### config.mk
export PLATFORM = ihp-sg13g2
export DESIGN_NAME = fir_tap_multiply
export DESIGN_NICKNAME = d
export VERILOG_FILES = /design/src/rtl/fir_pkg.sv /design/src/rtl/booth_pp_gen.sv /design/src/rtl/fir_tap_multiply.sv
export SDC_FILE = /design/constraint.sdc
export NUM_CORES = 1
export LEC_CHECK = 0
export BUFFER_PORTS_ARGS = -buffer_cell sg13g2_buf_2
export CAP_MARGIN = 20
export CORE_MARGIN = 20
export CORE_UTILIZATION = 60
export CTS_CLUSTER_DIAMETER = 40
export DETAILED_ROUTE_END_ITERATION = 12
export PLACE_DENSITY = 0.77
export SLEW_MARGIN = 20
export SYNTH_ARGS = -nofsm -noshare
export SYNTH_HDL_FRONTEND = slang
export SYNTH_SLANG_ARGS = --single-unit
### constraint.sdc
create_clock -name clk -period 4.55 [get_ports clk]
set_input_delay 0.2275 -clock clk [delete_from_list [all_inputs] [get_ports clk]]
set_output_delay 0.2275 -clock clk [all_outputs]
set_load 0.02 [all_outputs]
### src/rtl/fir_pkg.sv
// Shared FIR types and sizes, used by the tap multipliers and by the filter block that sums them.
package fir_pkg;
  localparam int DATA_W = 16;
  localparam int PROD_W = 32;
  localparam int N_TAPS = 63;

  typedef logic signed [DATA_W-1:0] sample_t;
  typedef logic signed [PROD_W-1:0] prod_t;

  // Booth digit encodings, named by the multiple of the multiplicand they select
  typedef enum logic [2:0] {
    BD_ZERO = 3'b000, BD_P1A = 3'b001, BD_P1B = 3'b010, BD_P2 = 3'b011,
    BD_M2   = 3'b100, BD_M1A = 3'b101, BD_M1B = 3'b110, BD_ZERO_N = 3'b111
  } booth_win_t;
endpackage

### src/rtl/booth_pp_gen.sv
// One radix-4 Booth partial product: 3-bit multiplier window selects {-2..+2} x multiplicand.
module booth_pp_gen
  import fir_pkg::*;
#(
  parameter int DW    = DATA_W,
  parameter int PW    = PROD_W,
  parameter int SHIFT = 0
) (
  input  logic [2:0]    window,
  input  logic [DW-1:0] mcand,
  output logic [PW-1:0] pp,
  output logic          neg
);
  logic [PW-1:0] m1, m2, mag;

  assign m1 = {{(PW-DW){mcand[DW-1]}}, mcand};
  assign m2 = m1 << 1;

  always_comb begin
    mag = '0;
    neg = 1'b0;
    case (booth_win_t'(window))
      BD_P1A, BD_P1B: mag = m1;
      BD_P2:          mag = m2;
      BD_M2:          begin mag = m2; neg = 1'b1; end
      BD_M1A, BD_M1B: begin mag = m1; neg = 1'b1; end
      default:        begin mag = '0; neg = 1'b0; end
    endcase
  end

  // Negative digits emit ~mag; the +1 is injected separately at bit SHIFT by the caller.
  assign pp = (neg ? ~mag : mag) << SHIFT;
endmodule

### src/rtl/fir_tap_multiply.sv
// FIR tap product: two-stage pipelined signed DWxDW multiply (Booth radix-4 + CSA tree) with stall.
module fir_tap_multiply
  import fir_pkg::*;
#(
  parameter int DW = DATA_W,
  parameter int PW = PROD_W
) (
  input  logic          clk,
  input  logic          rst,
  input  logic          ena,
  input  logic [DW-1:0] delay_x,
  input  logic [DW-1:0] coef,
  output logic [PW-1:0] acc,
  output logic          acc_vld
);
  localparam int ND = DW / 2;

  logic [DW-1:0]          x_q, c_q;
  logic [DW:0]            bx;
  logic [ND-1:0][PW-1:0]  pp;
  logic [ND-1:0]          neg;
  logic [PW-1:0]          inj, prod;
  logic [1:0]             vld_cnt;

  function automatic logic [2*PW-1:0] csa3(input logic [PW-1:0] a, b, c);
    logic [PW-1:0] s, maj;
    s   = a ^ b ^ c;
    maj = (a & b) | (a & c) | (b & c);
    return {s, maj << 1};
  endfunction

  assign bx = {c_q, 1'b0};

  for (genvar i = 0; i < ND; i++) begin : g_pp
    booth_pp_gen #(.DW(DW), .PW(PW), .SHIFT(2*i)) u_pp (
      .window (bx[2*i+2 -: 3]),
      .mcand  (x_q),
      .pp     (pp[i]),
      .neg    (neg[i])
    );
  end

  always_comb begin
    inj = '0;
    for (int i = 0; i < ND; i++) inj[2*i] = neg[i];
  end

  // Nine rows (8 partial products + negate injections) reduced 9->6->4->3->2
  logic [PW-1:0] s0, c0, s1, c1, s2, c2, s3, c3, s4, c4, s5, c5, s6, c6;
  always_comb begin
    {s0, c0} = csa3(pp[0], pp[1], pp[2]);
    {s1, c1} = csa3(pp[3], pp[4], pp[5]);
    {s2, c2} = csa3(pp[6], pp[7], inj);
    {s3, c3} = csa3(s0, c0, s1);
    {s4, c4} = csa3(c1, s2, c2);
    {s5, c5} = csa3(s3, c3, s4);
    {s6, c6} = csa3(s5, c5, c4);
    prod     = s6 + c6;
  end

  always_ff @(posedge clk or posedge rst) begin
    if (rst) begin
      x_q     <= '0;
      c_q     <= '0;
      acc     <= '0;
      vld_cnt <= '0;
    end else if (ena) begin
      x_q <= delay_x;
      c_q <= coef;
      acc <= prod;
      if (vld_cnt != 2'd2) vld_cnt <= vld_cnt + 2'd1;
    end
  end

  assign acc_vld = vld_cnt[1];
endmodule

# After elaboration in Yosys (flattened, before gate mapping)
# Cells that the tools add are included.
dict set report classes {
  n_addsub 2
  n_mul 0
  n_div 0
  order_cmp 0
  eq_ne 46
  shifts 0
  muxes 24
  bitwise 57
  reduce_logical 24
}
# cell n
set ops {}
lappend ops {{31-bit bitwise AND} 19}
lappend ops {{31-bit bitwise OR} 14}
lappend ops {{32-bit bitwise XOR} 13}
lappend ops {{32-bit case mux with 2 select lines} 1}
lappend ops {{3-bit equality test, second input constant} 21}
lappend ops {{31-bit by 15-bit bitwise AND with 31-bit output} 2}
lappend ops {{30-bit case mux with 2 select lines} 1}
lappend ops {{28-bit case mux with 2 select lines} 1}
lappend ops {{26-bit case mux with 2 select lines} 1}
lappend ops {{24-bit case mux with 2 select lines} 1}
lappend ops {{22-bit case mux with 2 select lines} 1}
lappend ops {{3-bit by 2-bit equality test with 1-bit output, second input constant} 14}
lappend ops {{20-bit case mux with 2 select lines} 1}
lappend ops {{18-bit case mux with 2 select lines} 1}
lappend ops {{32-bit adder} 1}
lappend ops {{32-bit 2-to-1 mux} 1}
lappend ops {{32-bit inverter} 1}
lappend ops {{32-bit by 15-bit bitwise XOR with 32-bit output} 1}
lappend ops {{30-bit 2-to-1 mux} 1}
lappend ops {{30-bit inverter} 1}
lappend ops {{28-bit 2-to-1 mux} 1}
lappend ops {{28-bit inverter} 1}
lappend ops {{4-bit OR reduction} 7}
lappend ops {{26-bit 2-to-1 mux} 1}
lappend ops {{18 further kinds} 46}
dict set report word_totals {
  regBits 66
  latch_bits 0
  ram_bits 0
  mem_bits_ro 0
  inputBits 35
  out_inout_bits 33
  memories 0
}

# Longest topological paths before layout
dict set report depth {
  word_depth 18
  ltp_mapped 29
}

# By module
# A second synthesis with hierarchy kept.
dict set report hier_totals {
  cells_unflattened 2656
  hier_area_um2 30378.0
}
# module instances cells_per_inst area_each_um2 seq_area_each_um2
set modules_own_cells {}
lappend modules_own_cells {fir_tap_multiply 1 1769 21521.0 3233.3}
lappend modules_own_cells {{booth_pp_gen at g_pp[1].u_pp ...} 7 111 1108.0 0.0}
lappend modules_own_cells {{booth_pp_gen at g_pp[0].u_pp} 1 110 1100.8 0.0}

# Least setup slack after synthesis
# Ideal clock, no wire load.
dict set report synth_timing {
  path_kind {register to register}
  startpoint {register c_q[10]}
  endpoint {register acc[29]}
  setup_time_ps 118
  arrival_time_ps 3275
  required_time_ps 4432
  setup_slack_ps 1157
  path_stages_with_launch 27
  n_path_buf 6
  synth_period_minus_slack_ps 3393
  cell_sequence {dfrbpq_1 > buf_16 > and2_2 > buf_8 > and2_2 > buf_8 > a221oi_1 > buf_1 > xor2_1 > xnor2_1 > buf_2 > xor2_1 > mux2_1 > nor4_1 > xnor2_1 > xnor2_1 > nand2b_1 > nor3_2 > nor3_2 > o21ai_1 > a221oi_1 > o21ai_1 > a22oi_1 > buf_4 > a21o_2 > xnor2_1 > mux2_1}
}
dict set report synth_between {
  elab_chain_cells 17
  elab_cells_between_ends 50
  cone_classes {add/sub: 1; eq/ne: 6; mux: 3; bitwise: 37; reduce/logical: 3}
}
# item line_no
set synth_lines {}
lappend synth_lines {{start: declaration} fir_tap_multiply.sv:18} ;# logic [DW-1:0] x_q, c_q;
lappend synth_lines {{start signal: assignment} fir_tap_multiply.sv:69} ;# c_q <= coef;
lappend synth_lines {{3-bit by 1-bit equality test with 1-bit output (tied with other cells)} booth_pp_gen.sv:22} ;# case (booth_win_t'(window))
lappend synth_lines {{4-bit OR reduction (no line) / 2-bit OR reduction (equally long branches)} -}
lappend synth_lines {{22-bit case mux with 2 select lines} booth_pp_gen.sv:22}
lappend synth_lines {{22-bit inverter} booth_pp_gen.sv:32} ;# assign pp = (neg ? ~mag : mag) << SHIFT;
lappend synth_lines {{22-bit 2-to-1 mux} booth_pp_gen.sv:32}
lappend synth_lines {{31-bit bitwise AND} fir_tap_multiply.sv:28} ;# maj = (a & b) | (a & c) | (b & c);
lappend synth_lines {{31-bit bitwise OR (2 in series)} fir_tap_multiply.sv:28}
lappend synth_lines {{32-bit bitwise XOR (2 in series)} fir_tap_multiply.sv:27} ;# s = a ^ b ^ c;
lappend synth_lines {{31-bit bitwise AND} fir_tap_multiply.sv:28}
lappend synth_lines {{31-bit bitwise OR (2 in series)} fir_tap_multiply.sv:28}
lappend synth_lines {{31-bit bitwise AND} fir_tap_multiply.sv:28}
lappend synth_lines {{31-bit bitwise OR (2 in series)} fir_tap_multiply.sv:28}
lappend synth_lines {{32-bit adder *} fir_tap_multiply.sv:58} ;# prod = s6 + c6;
lappend synth_lines {{end signal: assignment} fir_tap_multiply.sv:70} ;# acc <= prod;
lappend synth_lines {{end: declaration} fir_tap_multiply.sv:13} ;# output logic [PW-1:0] acc,
# Mark *: on every way between the ends. The rest lies on a longest branch, timed or not.
# A chain may end at the register's enable or synchronous reset.

# Final worst setup path
dict set report layout_timing {
  startpoint {register c_q[5]}
  endpoint {register acc[31]}
}
dict set report layout_between {
  elab_chain_cells 18
  elab_cells_between_ends 71
  cone_classes {add/sub: 1; eq/ne: 12; mux: 6; bitwise: 46; reduce/logical: 6}
}
# item line_no
set layout_lines {}
lappend layout_lines {{3-bit by 1-bit equality test with 1-bit output (tied with other cells)} booth_pp_gen.sv:22}
lappend layout_lines {{4-bit OR reduction (no line) / 2-bit OR reduction (equally long branches)} -}
lappend layout_lines {{28-bit case mux with 2 select lines} booth_pp_gen.sv:22}
lappend layout_lines {{28-bit inverter} booth_pp_gen.sv:32}
lappend layout_lines {{28-bit 2-to-1 mux} booth_pp_gen.sv:32}
lappend layout_lines {{31-bit bitwise AND} fir_tap_multiply.sv:28}
lappend layout_lines {{31-bit bitwise OR (2 in series)} fir_tap_multiply.sv:28}
lappend layout_lines {{31-bit bitwise AND} fir_tap_multiply.sv:28}
lappend layout_lines {{31-bit bitwise OR (2 in series)} fir_tap_multiply.sv:28}
lappend layout_lines {{31-bit bitwise AND} fir_tap_multiply.sv:28}
lappend layout_lines {{31-bit bitwise OR (2 in series)} fir_tap_multiply.sv:28}
lappend layout_lines {{31-bit bitwise AND} fir_tap_multiply.sv:28}
lappend layout_lines {{31-bit bitwise OR (2 in series)} fir_tap_multiply.sv:28}
lappend layout_lines {{32-bit adder *} fir_tap_multiply.sv:58}
# Marked as above.

==> flow_metrics.py <==
metrics = {
    "yosys": {
        "synth_area_sq_mm": 0.0251,
        "synthTopCellsByArea": "dfrbpq_1 (13%), xnor2_1 (11%), xor2_1 (8.6%)",
        "synth_most_common_cell": "o21ai_1",
        "ys.flop_type": "dfrbpq_1",
        "syn_avg_cell_area_sq_um": 11.7,
        "synth.distinct_cells": 38,
        "ys_seq_elements": 66,
        "yosysTopAreaCell": "dfrbpq_1",
        "synthCells": 2148,
        "synth_commonest_cells": "o21ai_1 (199), xnor2_1 (197), nand2_1 (192)",
        "netlist.area_leader.share_pct": 12.9,
        "yosysWarnings": 1,
        "synth_fp_nets": 2183,
        "seq_area_frac_synth_pct": 12.9,
    },
    "placed_design": {
        "placed_area_sq_mm": 0.0242,
        "place_ws_ns": 0.120,
        "dp_hpwl_microns": 49300,
        "portBuffers": 67,
        "gp_congestion": 0.619,
    },
    "clock_network": {
        "root_buffer": "buf_8",
        "htreeDepth": 4,
        "clk_path_buf_depth": 2,
        "ctsHoldBuffers": 0,
        "cts.repair.resized": 0,
        "cts_tree": "done",
        "clkTransAtPathRegs_ns": 0.03,
        "cts_sinks": 66,
        "insertion_delay_ns": 0.30,
        "numCtsBuffers": 17,
    },
    "timing": {
        "finalCriticalPeriod_ns": 4.30,
        "setup_viol": 0,
        "fin_worst_skew_ns": 0.00628,
        "worstMarginPinSlew_ns": 0.514,
        "slew_violations": 0,
        "fin_ws_ns": 0.250,
        "fmax_mhz": 233,
        "hold_violations": 0,
        "drv_fanout": 1,
        "fin_crit_sh_pct": 94.5,
        "slew_headroom_pct": 79.5,
    },
    "layout": {
        "nNetsFinal": 2187,
        "fin_area_sq_mm": 0.0251,
        "layout-drive-gt1-share_pct": 5.08,
        "diodes": 0,
        "multiInputGateArea_sq_mm": 0.0186,
        "regArea_sq_mm": 0.00323,
        "final_util_pct": 61.4,
        "syn_to_final_growth_pct": 0.0724,
        "fillCellCount": 2289,
    },
    "setup_path": {
        "arrival_ns": 4.49,
        "cp.required_ns": 4.74,
        "path_class": "flop to flop",
        "crit_path_end_kind": "flop",
        "cp_max_fo": 8,
        "worst_setup_path_start_kind": "flop",
    },
    "floorplanning": {
        "io_pins": 68,
        "placementRows": 53,
        "core-area_sq_mm": 0.0409,
        "die_area_sq_mm": 0.0598,
        "start_util_pct": 61.4,
        "die_w_microns": 244,
        "taps": 0,
        "die_height_microns": 244,
    },
    "drt": {
        "vias": 15133,
        "ant_nets": 0,
        "vias_per_cell": 6.99,
        "drt_iter0_markers": 1369,
        "drcViolationCount": 0,
        "wl_microns": 60200,
        "first_pass_iters": 5,
        "wl_per_cell_microns": 27.8,
    },
    "global_routing": {
        "grt_usage_pct": 13.2,
        "globalRouteOverflowTotal": 0,
        "grt_pass1_vias": 13928,
        "antenna_found_initial": 0,
        "grt_max_degree": 17,
        "grt_pass1_wl_microns": 92200,
    },
    "job": {
        "maxCapViolCount": 0,
    },
    "worst_hold_path": {
        "min_path_type": "input pin to flop",
    },
    "run_status": {
        "violations": "max-fanout violations",
        "status": "finished with violations",
    },
}
## critical path, cell delays in order (launching register included)
cell and delay (ns):
dfrbpq_1 0.23, buf_1 0.23, buf_2 0.22, xnor2_1 0.23
nor2_1 0.15, nor3_2 0.18, xnor2_1 0.13, xnor2_1 0.24
xor2_1 0.21, xor2_1 0.24, inv_2 0.06, a221oi_1 0.16
xnor2_1 0.26, nor2_2 0.08, o21ai_1 0.15, nand4_1 0.29
o21ai_1 0.19, a221oi_1 0.12, buf_2 0.12, o21ai_1 0.13
a22oi_1 0.11, buf_8 0.11, nand2_2 0.04, nand4_1 0.15
a21o_1 0.15
## cells in the final DEF (no fill, tap or decap), types with 2 or more instances in the layout
cell / Yosys / final
mux2_1: 46 / 46
and2_2: 2 / 2
a21o_2: 2 / 2
nor3_2: 3 / 3
a22oi_1: 62 / 62
or3_1: 25 / 25
nor2b_1: 65 / 65
nor2_1: 190 / 190
buf_1: 150 / 191
xnor2_1: 197 / 197
or2_1: 53 / 53
buf_8: 20 / 3
inv_1: 46 / 60
a21o_1: 46 / 46
nor2_2: 2 / 2
nand2b_1: 39 / 39
nor3_1: 62 / 62
nand3b_1: 10 / 10
a221oi_1: 105 / 105
xor2_1: 148 / 148
a21oi_1: 134 / 134
dfrbpq_1: 66 / 66
nor4_1: 8 / 8
buf_16: 4 / 16
nand2_1: 192 / 192
o21ai_1: 199 / 199
or4_1: 3 / 3
buf_2: 75 / 76
nand4_1: 16 / 16
inv_2: 2 / 2
and2_1: 62 / 62
and3_1: 23 / 23
nand3_1: 51 / 51
## state kept, by name, indices dropped and copies added (netlist names)
name / cells
x_q: 16
vld_cnt: 2
c_q: 16
acc: 32
## timing repair
| action | in CTS | in global routing |
|---|---|---|
| hold endpoints to repair | 0 | 0 |
| endpoints found under the setup margin | 0 | 6 |
| setup buffers | 0 | 12 |
## metal layers
metal / global-route usage (%) / vias up / wire (microns)
Metal1: - / 7340 / -
Metal2: 32.1 / 6864 / 27600
Metal3: 20.6 / 893 / 25900
Metal4: 1.37 / 36 / 6350
Metal5: 0.106 / - / 336
## cell families (layout without fill, tap and decap cells)
| group | after synthesis | in the layout | share of synthesized area (%) |
|---|---|---|---|
| simple gates | 809 | 809 | 27.7 |
| xor+xnor | 345 | 345 | 20.0 |
| flops | 66 | 66 | 12.9 |
| mux | 46 | 46 | 3.33 |
| buf+inv | 333 | 349 | 12.8 |
| compound gates | 549 | 549 | 23.3 |
## area by class of cell
class                           count  area share [%]
Clock buffer                       17            2.98
Clock inverter                     14           0.304
Inverter                           48            1.06
Multi-Input combinational cell   1749            74.3
Sequential cell                    66            12.9
Timing Repair Buffer              270            8.51
## path summary, 6_finish.rpt
check	from	cells after the start	slack (ns)	to
hold / removal	delay_x[15]	3	0.09	x_q[15]
hold reg to reg	acc[25]	2	0.29	acc[25]
setup reg to reg	c_q[5]	24	0.25	acc[31]
max in group asynchronous	rst	5	3.50	c_q[8]
setup / recovery	c_q[5]	24	0.25	acc[31]
min in group asynchronous	rst	2	0.20	acc[4]
## stage by stage
step	instances	TNS, ns	hold slack, ns
final	2164	0	0.0880
after global routing	2164	-0.00778	0.0635
after CTS	2152	0	0.0588
after detailed placement	2121	0	0.280
after global placement	2121	0	0.280
after floorplan	2148	0	0.298
Power is left out: the tool's default activity adds up to more than one toggle a clock period on the data nets, which glitch-free logic cannot reach.
